==> src/rtl/fnd_scan_ctrl_if.sv <==
// Control/data bundle between the BCD formatter, the scan controller and the segment decoder.
interface fnd_scan_if #(
  parameter int DIGITS = 4
);
  localparam int IDX_W = $clog2(DIGITS);

  logic                  en;
  logic                  dir;
  logic [DIGITS-1:0]     digit_en;
  logic [4*DIGITS-1:0]   data;
  logic [IDX_W-1:0]      digit_idx;
  logic [DIGITS-1:0]     com;
  logic [3:0]            bcd;
  logic                  tick;
  logic                  frame;

  modport master (
    output en, dir, digit_en, data,
    input  digit_idx, com, bcd, tick, frame
  );

  modport slave (
    input  en, dir, digit_en, data,
    output digit_idx, com, bcd, tick, frame
  );
endinterface

==> src/rtl/fnd_scan_ctrl.sv <==
// Multiplexed 7-segment digit scanner: prescaled step tick, masked circular
// digit search in either direction, active-low common select plus BCD nibble.
module fnd_scan_ctrl #(
  parameter int DIGITS  = 4,
  parameter int CLK_DIV = 100000
) (
  input  logic      i_clk,
  input  logic      i_reset_n,
  fnd_scan_if.slave bus
);
  localparam int IDX_W = $clog2(DIGITS);
  localparam int PW    = (CLK_DIV > 1) ? $clog2(CLK_DIV) : 1;
  localparam logic [PW-1:0] PRESC_MAX = PW'(CLK_DIV - 1);

  logic [PW-1:0]     presc;
  logic [IDX_W-1:0]  idx, idx_hit, idx_next;
  logic              hit, step, wrap;
  logic [DIGITS-1:0] com_q, com_next;
  logic [3:0]        bcd_q, bcd_next;
  logic              tick_q, frame_q;

  assign step = bus.en && (presc == PRESC_MAX);

  // Walk outward from idx; the nearest enabled digit wins because it is written last.
  // Distance DIGITS lands back on idx itself, covering the single-digit mask.
  always_comb begin
    int c;
    c       = 0;
    hit     = 1'b0;
    idx_hit = idx;
    for (int k = DIGITS; k >= 1; k--) begin
      if (bus.dir) begin
        c = int'(idx) - k;
        if (c < 0) c = c + DIGITS;
      end else begin
        c = int'(idx) + k;
        if (c >= DIGITS) c = c - DIGITS;
      end
      if (bus.digit_en[IDX_W'(c)]) begin
        hit     = 1'b1;
        idx_hit = IDX_W'(c);
      end
    end
  end

  assign wrap     = hit && (bus.dir ? (idx_hit >= idx) : (idx_hit <= idx));
  assign idx_next = (step && hit) ? idx_hit : idx;

  always_comb begin
    com_next = '1;
    bcd_next = '0;
    for (int k = 0; k < DIGITS; k++) begin
      com_next[k] = !((idx_next == IDX_W'(k)) && bus.digit_en[k]);
      if (idx_next == IDX_W'(k)) bcd_next = bus.data[4*k +: 4];
    end
  end

  always_ff @(posedge i_clk or negedge i_reset_n) begin
    if (!i_reset_n) begin
      presc   <= '0;
      idx     <= '0;
      com_q   <= '1;
      bcd_q   <= '0;
      tick_q  <= 1'b0;
      frame_q <= 1'b0;
    end else if (!bus.en) begin
      // Disabled: blank and restart the prescaler, keep the position and nibble.
      presc   <= '0;
      com_q   <= '1;
      tick_q  <= 1'b0;
      frame_q <= 1'b0;
    end else begin
      presc   <= step ? '0 : presc + 1'b1;
      idx     <= idx_next;
      com_q   <= com_next;
      bcd_q   <= bcd_next;
      tick_q  <= step;
      frame_q <= step && wrap;
    end
  end

  assign bus.digit_idx = idx;
  assign bus.com       = com_q;
  assign bus.bcd       = bcd_q;
  assign bus.tick      = tick_q;
  assign bus.frame     = frame_q;
endmodule

==> src/flat_wrapper.sv <==
// flat-port wrapper written by rule: the top's interface ports become plain ports
module fnd_scan_ctrl_flat 
#(
  parameter int DIGITS  = 4,
  parameter int CLK_DIV = 100000
)
  (i_clk, i_reset_n, bus_en, bus_dir, bus_digit_en, bus_data, bus_digit_idx, bus_com, bus_bcd, bus_tick, bus_frame);
  fnd_scan_if #(.DIGITS(DIGITS)) bus_i ();
  input  logic i_clk;
  input  logic i_reset_n;
  input wire logic [$bits(bus_i.en)-1:0] bus_en;
  input wire logic [$bits(bus_i.dir)-1:0] bus_dir;
  input wire logic [$bits(bus_i.digit_en)-1:0] bus_digit_en;
  input wire logic [$bits(bus_i.data)-1:0] bus_data;
  output wire logic [$bits(bus_i.digit_idx)-1:0] bus_digit_idx;
  output wire logic [$bits(bus_i.com)-1:0] bus_com;
  output wire logic [$bits(bus_i.bcd)-1:0] bus_bcd;
  output wire logic [$bits(bus_i.tick)-1:0] bus_tick;
  output wire logic [$bits(bus_i.frame)-1:0] bus_frame;
  assign bus_i.en = bus_en;
  assign bus_i.dir = bus_dir;
  assign bus_i.digit_en = bus_digit_en;
  assign bus_i.data = bus_data;
  assign bus_digit_idx = bus_i.digit_idx;
  assign bus_com = bus_i.com;
  assign bus_bcd = bus_i.bcd;
  assign bus_tick = bus_i.tick;
  assign bus_frame = bus_i.frame;
  fnd_scan_ctrl #(.DIGITS(DIGITS), .CLK_DIV(CLK_DIV)) u_core (.i_clk(i_clk), .i_reset_n(i_reset_n), .bus(bus_i));
endmodule
==> config.mk <==
export PLATFORM = ihp-sg13g2
export DESIGN_NAME = fnd_scan_ctrl_flat
export DESIGN_NICKNAME = d
export VERILOG_FILES = /design/src/rtl/fnd_scan_ctrl_if.sv /design/src/rtl/fnd_scan_ctrl.sv /design/src/flat_wrapper.sv
export SDC_FILE = /design/constraint.sdc
export NUM_CORES = 1
export LEC_CHECK = 0
export ABC_AREA = 1
export BUFFER_PORTS_ARGS = -buffer_cell sg13g2_buf_2
export CAP_MARGIN = 5
export CORE_ASPECT_RATIO = 1.2
export CORE_MARGIN = 30
export CORE_UTILIZATION = 33
export CTS_CLUSTER_DIAMETER = 80
export CTS_CLUSTER_SIZE = 5
export DETAILED_ROUTE_END_ITERATION = 12
export PLACE_DENSITY = 0.57
export SLEW_MARGIN = 20
export SYNTH_ARGS = -nofsm -noshare
export SYNTH_HDL_FRONTEND = slang
export SYNTH_SLANG_ARGS = --single-unit
export TNS_END_PERCENT = 50
==> constraint.sdc <==
create_clock -name i_clk -period 2.89 [get_ports i_clk]
set_input_delay 0.1445 -clock i_clk [delete_from_list [all_inputs] [get_ports i_clk]]
set_output_delay 0.1445 -clock i_clk [all_outputs]
set_load 0.05 [all_outputs]
Yosys cells after proc, flatten, opt, wreduce, memory -nomap -nowiden. Index checks and enable logic that the tools add are counted. W data, S select, Z words.

Register bits: 29. Bits in latches: 0. Bits in writable memories: 0. Memory bits (read-only): 0. Bits of input ports: 24. Output and inout port bits: 12. Logic and storage cells: 97. Memories: 0.

Add/sub/neg operators: 17. $mul: 0. Div/mod/pow operators: 0. $lt $le $gt $ge: 14. Eq/ne operators: 4. Shift-type cells: 0. Mux-type cells: 43. Bitwise logic cells: 0. Reduce and logical (&&, ||, !) cells: 13.

Operator list (number): $mux W17 (2); $mux W2 (17); $mux W4 (5); $add A17 B1 Y17 const B (1); $eq A17 B17 Y1 const B (1); $lt A2 B4 Y1 const B (4); $mux W1 (15); $ge A3 B3 Y1 const B (3); $lt A3 B1 Y1 const B (3); $add A2 B1 Y2 const B (4); $bmux W1 S2 (4); $logic_and A1 B1 Y1 (8); $sub A2 B1 Y2 const B (4); $add A2 B2 Y3 const B (2); $sub A2 B2 Y3 const B (2); $add A2 B3 Y4 const B (1); $eq A2 B2 Y1 const B (2); $ge A4 B3 Y1 const B (1); $logic_not A1 Y1 (4); $lt A4 B1 Y1 const B (1); $sub A2 B3 Y4 const B (1); $add A2 B1 Y3 const B (1); $sub A2 B1 Y3 const B (1); $eq A2 B1 Y1 const B (1); 3 further kinds (3).

Longest topological paths before layout. Gate-level depths: netlist of the first run.

Word-level depth: 18. Gate-level depth with buffers: 16. Mapped depth without buffers: 16.

Worst setup path before layout of the first run. No wires, ideal clock.

Path kind: flip-flop to flip-flop. Start point: register u_core.idx[1], in the netlist u_core.bus.digit_idx[1]. End point: register u_core.bcd_q[1], in the netlist u_core.bus.bcd[1]. Data arrival time: 1.421 ns. Required time: 2.770 ns. Slack: 1.349 ns. Cell stages (with the launch flop): 14. Path buffers: 2. Clock period less this slack: 1.541 ns. Cells stage by stage: dfrbpq_1 > buf_8 > xnor2_1 > xnor2_1 > nand2b_1 > nand3_1 > nand2_1 > nand2_1 > nand2_1 > buf_4 > nor2_2 > a21oi_1 > nor2b_1 > nor2_1.

Cells in the longest elaborated chain, start to end: 18. Elaborated cells between the ends (all ways): 66. Classes of those cells: add/sub (16); order compare (8); eq/ne (3); mux (37); reduce/logical (2).

RTL lines: start, declared (line fnd_scan_ctrl.sv:16) `logic [IDX_W-1:0] idx, idx_hit, idx_next;`; start signal, assigned (line fnd_scan_ctrl.sv:74) `idx <= idx_next;`; $add A2 B3 Y4 or $sub A2 B3 Y4 (tied branches) (line fnd_scan_ctrl.sv:36, fnd_scan_ctrl.sv:33); $ge A4 B3 Y1 (tied with other cells) (line fnd_scan_ctrl.sv:37) `if (c >= DIGITS) c = c - DIGITS;`; $mux W2 (on tied branches) (line fnd_scan_ctrl.sv:37, fnd_scan_ctrl.sv:34); $mux W2 (line fnd_scan_ctrl.sv:32) `if (bus.dir) begin`; $bmux W1 S2 (line fnd_scan_ctrl.sv:39) `if (bus.digit_en[IDX_W'(c)]) begin`; $mux W1 (not written as such) (2 in a row) (line fnd_scan_ctrl.sv:39); $mux W1 (4 in a row) (line fnd_scan_ctrl.sv:39); $logic_and A1 B1 Y1 (line fnd_scan_ctrl.sv:47) `assign idx_next = (step && hit) ? idx_hit : idx;`; $mux W2 * (line fnd_scan_ctrl.sv:47); $logic_not A2 Y1 (line fnd_scan_ctrl.sv:54) `if (idx_next == IDX_W'(k)) bcd_next = bus.data[4*k +: 4];`; $mux W4 (3 in a row) (line fnd_scan_ctrl.sv:54); $mux W4 * (line fnd_scan_ctrl.sv:54); end signal, assigned (line fnd_scan_ctrl.sv:76) `bcd_q <= bcd_next;`; end, declared (line fnd_scan_ctrl.sv:19) `logic [3:0] bcd_q, bcd_next;`.

Every way passes the cells marked *; elsewhere a longest branch is shown, timed or not. The select of a mux whose other input is x is not followed. A chain may end at the register's enable or synchronous reset.

Worst setup path after layout of the first run.
Start point: register u_core.idx[0], in the netlist u_core.bus.digit_idx[0]. End point: register u_core.bcd_q[3], in the netlist u_core.bus.bcd[3].

The elaborated chain is that of the path after synthesis.

==> flow_metrics.py, run 1 <==
metrics = {
    "outcome": {
        "status": "finished, final reports clean",
    },
    "die": {
        "die_w_um": 146,
        "start_util": 0.336,
        "taps": 0,
        "core_area_um2": 8720,
        "rows": 27,
        "die_height_um": 163,
        "die-area_um2": 23800,
        "io_pins": 36,
    },
    "pwr": {
        "power_uw": 821,
        "powerDensity_nw_per_um2": 241,
        "p_leak_nw": 339,
        "peakVddDrop_mv": 1.42,
    },
    "setup_path": {
        "cp.arrival_ns": 1.96,
        "path_buf_inv": 3,
        "cp-start-kind": "register",
        "critPathCaptureType": "register",
        "max_stage_delay_ns": 0.24,
        "path_cells": "buf_1 > inv_1 > nand2_1 > and2_1 > nand2b_1 > nand3_1 > nand3_1 > nand2_1 > buf_1 > nor2_1 > a21oi_1 > nor2b_1 > nor2_1",
        "critPathMaxFanout": 8,
        "path_class": "register to register",
        "required_ns": 2.99,
        "critPathSlowestCell": "dfrbpq_1",
        "cp_top_family": "simple AND/OR/NAND/NOR gates",
    },
    "sta": {
        "drv_slew": 0,
        "fmax_mhz": 538,
        "setup_viol": 0,
        "holdWs_ns": 0.124,
        "period_share": 0.643,
        "slew_headroom": 0.894,
        "finalClockSkew_ns": 0.00411,
        "finalCriticalPeriod_ns": 1.86,
        "hold_viol": 0,
        "fin_ws_ns": 1.03,
        "rsz0062_at_grt": "false",
        "drv_fanout": 0,
        "tns_ns": 0,
        "worst_pin_slew_ns": 0.266,
    },
    "clock_network": {
        "insertion_delay_ns": 0.22,
        "cts_inserted_buffers": 9,
        "cts_resized": 0,
        "postCtsHoldBufs": 0,
        "cts_tree": "built",
        "clk_pin_slew_worst_paths_ns": 0.04,
        "clock_sinks": 29,
        "htree_levels": 3,
        "clock_path_buffers": 2,
        "cts_root_buf": "buf_4",
        "cts_setup_buffers": 0,
    },
    "routing": {
        "firstDrtPassIters": 4,
        "drt_wl_total_um": 5950,
        "post_drt_wl_per_cell_um": 22.9,
        "antenna_left": 0,
        "viasPerCell": 5.38,
        "drt-initial-drc-count": 65,
        "num_vias": 1400,
        "drc": 0,
    },
    "placement": {
        "place.gp.congestion": 0.525,
        "place_area_um2": 3260,
        "dpl_worst_slack_ns": 1.06,
        "place_inst": 248,
        "portBuffers": 35,
        "dp_hpwl_um": 4890,
    },
    "finish": {
        "synthToLayoutAreaGrowth_pct": 16.2,
        "regArea_um2": 1420,
        "antenna_cells": 0,
        "multiInputGateArea_um2": 1300,
        "final_cells": 260,
        "final_util": 0.391,
        "drive_above_1_share": 0.208,
        "fin_area_um2": 3410,
        "final_nets": 283,
        "fillCellCount": 586,
    },
    "global_routing": {
        "track_usage": 0.0361,
        "antenna_found_initial": 0,
        "grt_pass1_wl_um": 9260,
        "grt_pass1_vias": 1495,
        "overflow": 0,
        "grt_max_degree": 9,
    },
    "yosys": {
        "yosysWarnings": 1,
        "synth_largest_area_cell": "dfrbpq_1",
        "synthMostInstantiatedCell": "nor2_1",
        "syn_inst": 208,
        "ys_top_cells_by_count": "nor2_1, nand2_1, dfrbpq_1",
        "synth_top_cell_area_share": 0.485,
        "synth_seq_area_share": 0.485,
        "syn_area_um2": 2930,
        "ys_seq_elements": 29,
        "postSynthAreaPerCell_um2": 14.1,
        "netlist-cell-type-count": 25,
        "synth_ff_type": "dfrbpq_1",
        "synth_nets": 232,
        "synth_area_leaders": "dfrbpq_1, nor2_1, nand2_1, nand3_1, inv_1",
    },
    "worst_hold_path": {
        "hp-class": "primary input to register",
    },
    "job": {
        "max-cap-violations": 0,
    },
}
==> cells by family (layout without fill, tap and decap cells) <==
group                     Yosys count  count (layout)  synth area share
and+or+nand+nor                   135             135             0.398
buffers and inverters              32              84            0.0706
DFF                                29              29             0.485
AOI/OAI and AO/OA                   8               8            0.0266
xor gates and xnor gates            4               4            0.0198
==> layer usage <==
metal	share of wire	vias up	wire, um	GRT usage
Metal1	-	796	-	-
Metal5	0	-	0	0
Metal4	0.0081	0	48	0
Metal3	0.44	10	2640	0.0569
Metal2	0.55	594	3270	0.0917
==> where the power goes <==
part | total [mW] | switching [mW] | internal [mW]
Sequential | 0.552 | 0.00277 | 0.549
Clock | 0.212 | 0.0948 | 0.117
Combinational | 0.0571 | 0.0355 | 0.0215
Total | 0.821 | 0.133 | 0.687
==> tightest hold or removal path, stage by stage <==
cell	delay (ns)
buf_2	0.07
inv_1	0.05
nor4_1	0.05
==> placed cells by master (no fill, tap or decap) <==
cell	netlist	final
a21oi_1	5	5
a221oi_1	1	1
and2_1	1	1
and3_1	1	1
buf_1	1	9
buf_2	1	35
buf_4	1	9
dfrbpq_1	29	29
inv_1	28	31
nand2_1	33	33
nand2_2	2	2
nand2b_1	2	2
nand2b_2	1	1
nand3_1	18	18
nand4_1	4	4
nor2_1	36	36
nor2_2	1	1
nor2b_1	9	9
nor2b_2	2	2
nor3_1	16	16
nor3_2	4	4
nor4_1	5	5
o21ai_1	2	2
xnor2_1	4	4
==> path summary, 6_finish.rpt <==
kind,startpoint,end,slack [ns],cells past startpoint
max,u_core.bus.digit_idx[0]$_DFFE_PN0P_,u_core.bus.bcd[3]$_DFFE_PN0P_,1.03,13
min,bus_digit_en[2],u_core.bus.com[2]$_DFF_PN1_,0.12,3
max reg2reg,u_core.bus.digit_idx[0]$_DFFE_PN0P_,u_core.bus.bcd[3]$_DFFE_PN0P_,1.03,13
min reg2reg,u_core.presc[0]$_DFF_PN0_,u_core.presc[0]$_DFF_PN0_,0.28,1
max in group asynchronous,i_reset_n,u_core.bus.com[3]$_DFF_PN1_,2.29,3
min in group asynchronous,i_reset_n,u_core.presc[9]$_DFF_PN0_,0.13,1
==> sequential cells by signal (all words and copies together) (netlist names) <==
name and flops:
u_core.presc 17, u_core.bus.digit_idx 2, u_core.bus.tick 1, u_core.bus.bcd 4, u_core.bus.frame 1, u_core.bus.com 4
==> final cells by class <==
| type | count | area share |
|---|---|---|
| Clock buffer | 9 | 0.0384 |
| Inverter | 28 | 0.0448 |
| Timing Repair Buffer | 44 | 0.112 |
| Sequential cell | 29 | 0.417 |
| Clock inverter | 3 | 0.00479 |
| Multi-Input combinational cell | 147 | 0.383 |
No activity file was read; power rests on OpenSTA's default activity.
==> inputs of run 2 (changes only) <==
--- a/config.mk
+++ b/config.mk
@@ -14,7 +14,7 @@
 export CTS_CLUSTER_DIAMETER = 80
 export CTS_CLUSTER_SIZE = 5
 export DETAILED_ROUTE_END_ITERATION = 12
-export PLACE_DENSITY = 0.57
+export PLACE_DENSITY = 0.59
 export SLEW_MARGIN = 20
 export SYNTH_ARGS = -nofsm -noshare
 export SYNTH_HDL_FRONTEND = slang
==> constraint.sdc (replaced) <==
create_clock -name i_clk -period 1.5 [get_ports i_clk]
set_input_delay 0.075 -clock i_clk [delete_from_list [all_inputs] [get_ports i_clk]]
set_output_delay 0.075 -clock i_clk [all_outputs]
set_load 0.05 [all_outputs]
==> flow_metrics.py, run 2 (synthesis gave the netlist of run 1 again) <==
metrics = {
    "routing": {
        "firstDrtPassIters": 4,
        "drt-initial-drc-count": 62,
        "drc": 0,
        "antenna_left": 0,
        "post_drt_wl_per_cell_um": 21.7,
        "viasPerCell": 5.41,
        "num_vias": 1563,
        "drt_wl_total_um": 6270,
    },
    "setup_path": {
        "critPathSlowestCell": "dfrbpq_1",
        "cpMostUsedCell": "nor2_2",
        "worst-path-stages": 13,
        "critPathCaptureType": "register",
        "path_buf_inv": 3,
        "path_cells": "inv_2 > nand2_2 > nor2_2 > nand4_1 > nor3_2 > inv_2 > buf_1 > nor2_2 > nor2b_2 > nor2_2 > a21oi_1 > nor2b_1 > nor2_1",
        "reg2regPathDepth": 13,
        "critPathMaxFanout": 6,
        "cp.arrival_ns": 1.52,
        "path_class": "register to register",
        "cp-start-kind": "register",
        "required_ns": 1.60,
        "max_stage_delay_ns": 0.19,
        "cp_top_family": "simple AND/OR/NAND/NOR gates",
    },
    "placement": {
        "dp_hpwl_um": 4910,
        "place.gp.congestion": 0.522,
        "portBuffers": 35,
    },
    "sta": {
        "finalClockSkew_ns": 0.00742,
        "finalCriticalPeriod_ns": 1.42,
        "drv_slew": 0,
        "worst_pin_slew_ns": 0.218,
        "drv_fanout": 0,
        "period_share": 0.949,
        "setup_viol": 0,
        "slew_headroom": 0.913,
        "rsz0062_at_grt": "true",
        "tns_ns": 0,
        "fmax_mhz": 703,
        "hold_viol": 0,
    },
    "clock_network": {
        "clk_pin_slew_worst_paths_ns": 0.04,
        "clock_sinks": 29,
        "clock_path_buffers": 2,
        "cts_root_buf": "buf_4",
        "cts_inserted_buffers": 9,
        "insertion_delay_ns": 0.22,
        "cts_tree": "built",
        "htree_levels": 3,
    },
    "die": {
        "rows": 27,
        "start_util": 0.336,
        "die_height_um": 163,
        "die_w_um": 146,
        "taps": 0,
        "core_area_um2": 8720,
        "die-area_um2": 23800,
        "io_pins": 36,
    },
    "finish": {
        "drive_above_1_share": 0.273,
        "synthToLayoutAreaGrowth_pct": 27.0,
        "mostFrequentLayoutCell": "buf_2",
        "largest_reg_flops": 17,
        "final_util": 0.427,
        "antenna_cells": 0,
        "top_register": "u_core.presc",
        "final_cell_mix": "buf_2, nor2_1, buf_1, inv_1, nand2_1",
        "final_nets": 309,
    },
    "global_routing": {
        "overflow": 0,
        "grt_pass1_wl_um": 9320,
        "track_usage": 0.0353,
        "grt_max_degree": 9,
        "grt_pass1_vias": 1571,
        "antenna_found_initial": 0,
    },
    "worst_hold_path": {
        "hp-class": "primary input to register",
        "hold_path_depth": 3,
    },
    "pwr": {
        "peakVddDrop_mv": 5.25,
        "p_leak_nw": 324,
        "powerDensity_nw_per_um2": 434,
        "power_mw": 1.62,
    },
    "outcome": {
        "status": "finished, final reports clean",
    },
    "job": {
        "max-cap-violations": 0,
    },
}
run 2: cell count changes in the layout (fill, tap and decap cells not counted), moves of 3 or more:
cell / delta
buf_1: +23
dfrbpq_1: -7
dfrbpq_2: +7
nand2_1: -5
nand2_2: +5
buf_2: +3
nor2_1: -3
nor2_2: +3
run 2: final timing paths:
check / end / start / slack, ns
worst max-delay path: u_core.bus.bcd[1]$_DFFE_PN0P_ / u_core.presc[8]$_DFF_PN0_ / 0.08
worst min-delay path: u_core.bus.com[0]$_DFF_PN1_ / bus_digit_en[0] / 0.05
worst max register to register: u_core.bus.bcd[1]$_DFFE_PN0P_ / u_core.presc[8]$_DFF_PN0_ / 0.08
worst min register to register: u_core.presc[0]$_DFF_PN0_ / u_core.presc[0]$_DFF_PN0_ / 0.27
max in group asynchronous: u_core.bus.tick$_DFF_PN0_ / i_reset_n / 1.10
min in group asynchronous: u_core.presc[15]$_DFF_PN0_ / i_reset_n / 0.10
run 2: layer usage:
| metal | global-route usage | up-vias | wire (um) |
|---|---|---|---|
| Metal1 | - | 854 | - |
| Metal3 | 0.0579 | 26 | 2700 |
| Metal4 | 0 | 0 | 137 |
| Metal2 | 0.0866 | 683 | 3430 |
| Metal5 | 0 | - | 0 |
run 2: repair_timing:
action	in CTS	in global routing
endpoints found under the hold margin	0	0
hold buffers	0	0
resized for setup	0	23
setup endpoints to repair	0	9
setup buffers	0	12
run 2: metrics by stage:
stage	setup slack [ns]	area, um^2	hold slack, ns	cells
floorplan	0.0582	2930	0.171	208
global placement	0.0264	3370	0.270	262
detailed placement	0.0207	3370	0.282	262
CTS	0.00444	3540	0.0536	277
global route	-0.0485	3720	0.0525	289
finish	0.0768	3720	0.0545	289
run 2: area by class of cell:
type / instances / area [um^2]
multi-input combinational: 147 / 1350
timing repair buffer: 70 / 617
inverter: 28 / 156
sequential: 29 / 1430
fill: 568 / 5000
clock buffer: 12 / 152
clock inverter: 3 / 16.3
run 2: where the power goes:
group / internal [mW] / switching [mW] / total (mW)
registers: 1.06 / 0.00549 / 1.07
logic: 0.0434 / 0.0696 / 0.113
clock network: 0.247 / 0.191 / 0.438
total: 1.35 / 0.266 / 1.62
run 2: worst min-delay path: stages:
cell and delay (ns):
buf_2 0.07, inv_1 0.05, nor4_1 0.05
==> inputs of run 3 (changes only) <==
--- a/config.mk
+++ b/config.mk
@@ -14,7 +14,6 @@
 export CTS_CLUSTER_DIAMETER = 80
 export CTS_CLUSTER_SIZE = 5
 export DETAILED_ROUTE_END_ITERATION = 12
-export PLACE_DENSITY = 0.59
 export SLEW_MARGIN = 20
 export SYNTH_ARGS = -nofsm -noshare
 export SYNTH_HDL_FRONTEND = slang
==> flow_metrics.py, run 3 (synthesis gave the netlist of run 1 again) <==
metrics = {
    "setup_path": {
        "path_cells": "nand2_2 > buf_1 > buf_1 > buf_1 > buf_1 > buf_1 > buf_1 > buf_1 > buf_1 > buf_1 > buf_1 > buf_1 > buf_1 > buf_1 > nor2_1 > nor2_1 > nor3_1",
        "cpMostUsedCell": "buf_1",
        "critPathMaxFanout": 3,
        "rr_endpoint": "u_core.presc[3]$_DFF_PN0_",
        "required_ns": 1.59,
        "critPathCaptureType": "register",
        "max_stage_delay_ns": 0.20,
        "reg2regPathDepth": 17,
        "path_class": "register to register",
        "critPathSlowestCell": "dfrbpq_2",
        "cp-start-kind": "register",
        "reg2reg_from": "u_core.presc[0]$_DFF_PN0_",
        "reg2reg_slack_ns": 0.03,
        "cp.arrival_ns": 1.55,
    },
    "routing": {
        "num_vias": 1655,
        "drt_wl_total_um": 6690,
        "antenna_left": 0,
        "viasPerCell": 5.25,
        "drt-initial-drc-count": 66,
        "drc": 0,
        "post_drt_wl_per_cell_um": 21.3,
        "firstDrtPassIters": 4,
    },
    "finish": {
        "fillCellCount": 541,
        "final_util": 0.450,
        "regArea_um2": 1440,
        "mostFrequentLayoutCell": "buf_1",
        "multiInputGateArea_um2": 1360,
        "antenna_cells": 0,
        "top_register": "u_core.presc",
        "largest_reg_flops": 17,
        "final_nets": 334,
        "synthToLayoutAreaGrowth_pct": 33.9,
        "final_cell_mix": "buf_1, buf_2, nor2_1, inv_1, nand2_1",
        "drive_above_1_share": 0.270,
    },
    "sta": {
        "fmax_mhz": 681,
        "drv_slew": 0,
        "drv_fanout": 0,
        "holdWs_ns": 0.0415,
        "tns_ns": 0,
        "worst_pin_slew_ns": 0.248,
        "finalCriticalPeriod_ns": 1.47,
        "finalClockSkew_ns": 0.00223,
        "setup_viol": 0,
        "fin_ws_ns": 0.0326,
        "period_share": 0.978,
        "slew_headroom": 0.901,
        "hold_viol": 0,
        "rsz0062_at_grt": "true",
    },
    "placement": {
        "dp_hpwl_um": 5190,
        "portBuffers": 35,
        "dpl_worst_slack_ns": -0.0218,
        "place.gp.congestion": 0.527,
    },
    "clock_network": {
        "postCtsHoldBufs": 0,
        "cts_inserted_buffers": 9,
        "clock_sinks": 29,
        "insertion_delay_ns": 0.22,
        "cts_tree": "built",
        "htree_levels": 3,
        "cts_root_buf": "buf_4",
        "clock_path_buffers": 2,
        "clk_pin_slew_worst_paths_ns": 0.04,
    },
    "pwr": {
        "peakVddDrop_mv": 5.23,
        "p_leak_nw": 316,
        "powerDensity_nw_per_um2": 417,
    },
    "die": {
        "io_pins": 36,
        "taps": 0,
        "die_height_um": 163,
        "die-area_um2": 23800,
        "die_w_um": 146,
        "core_area_um2": 8720,
        "rows": 27,
        "start_util": 0.336,
    },
    "job": {
        "max-cap-violations": 0,
    },
    "global_routing": {
        "grt_max_degree": 9,
        "track_usage": 0.0381,
        "antenna_found_initial": 0,
        "grt_pass1_vias": 1584,
        "overflow": 0,
        "grt_pass1_wl_um": 9880,
    },
    "outcome": {
        "status": "finished, final reports clean",
    },
    "worst_hold_path": {
        "hp-class": "primary input to async pin",
    },
}
[run 3: cell types whose count changed in the layout (fill, tap and decap cells not counted), sizes merged]
cell,previous run,this run
buf,82,108
[run 3: timing repair]
action	CTS	global route
cloned	0	0
gates resized for setup	5	22
pin swaps	2	12
endpoints found under the setup margin	4	15
setup buffers	8	29
[run 3: how the worst max path moves through the flow]
stage | depth (start not counted) | slack [ns] | endpoint | start
5_1_grt | 17 | -0.07 | u_core.presc[3]$_DFF_PN0_ | u_core.presc[0]$_DFF_PN0_
3_3_place_gp | 13 | 0.005 | u_core.bus.bcd[2]$_DFFE_PN0P_ | u_core.presc[8]$_DFF_PN0_
2_1_floorplan | 13 | 0.06 | u_core.bus.bcd[1]$_DFFE_PN0P_ | u_core.bus.digit_idx[1]$_DFFE_PN0P_
4_1_cts | 12 | 0.005 | u_core.bus.bcd[2]$_DFFE_PN0P_ | u_core.presc[8]$_DFF_PN0_
3_5_place_dp | 13 | -0.02 | u_core.bus.bcd[2]$_DFFE_PN0P_ | u_core.presc[8]$_DFF_PN0_
6_report | 17 | 0.03 | u_core.presc[3]$_DFF_PN0_ | u_core.presc[0]$_DFF_PN0_
[run 3: per-stage QoR]
stage	power, mW	instances	area [um^2]
after floorplan	1.13	208	2930
after global placement	1.19	262	3370
after detailed placement	1.19	262	3370
after CTS	1.63	286	3630
after global routing	1.69	315	3920
final	1.64	315	3920
[run 3: per-layer routing]
layer	track usage	vias up	routed length (um)
Metal5	0	-	0
Metal4	0.00134	0	178
Metal3	0.0581	30	2730
Metal2	0.0980	720	3780
Metal1	-	905	-
[run 3: layout make-up]
class                           instances  area share
Sequential cell                        29       0.367
Multi-Input combinational cell        147       0.347
Timing Repair Buffer                   95       0.202
Clock buffer                           13      0.0407
Inverter                               28      0.0402
Clock inverter                          3     0.00416
[run 3: power by group]
part | switching (mW) | internal, mW
combinational | 0.0739 | 0.0481
clock | 0.194 | 0.255
sequential | 0.00571 | 1.06
total | 0.273 | 1.36
[run 3: worst max-delay path: cells and delay by family, from the launching register on]
family                 cells  cell delay [ns]
buffers and inverters     13             0.84
and+or+nand+nor            4             0.29
DFF                        1             0.20
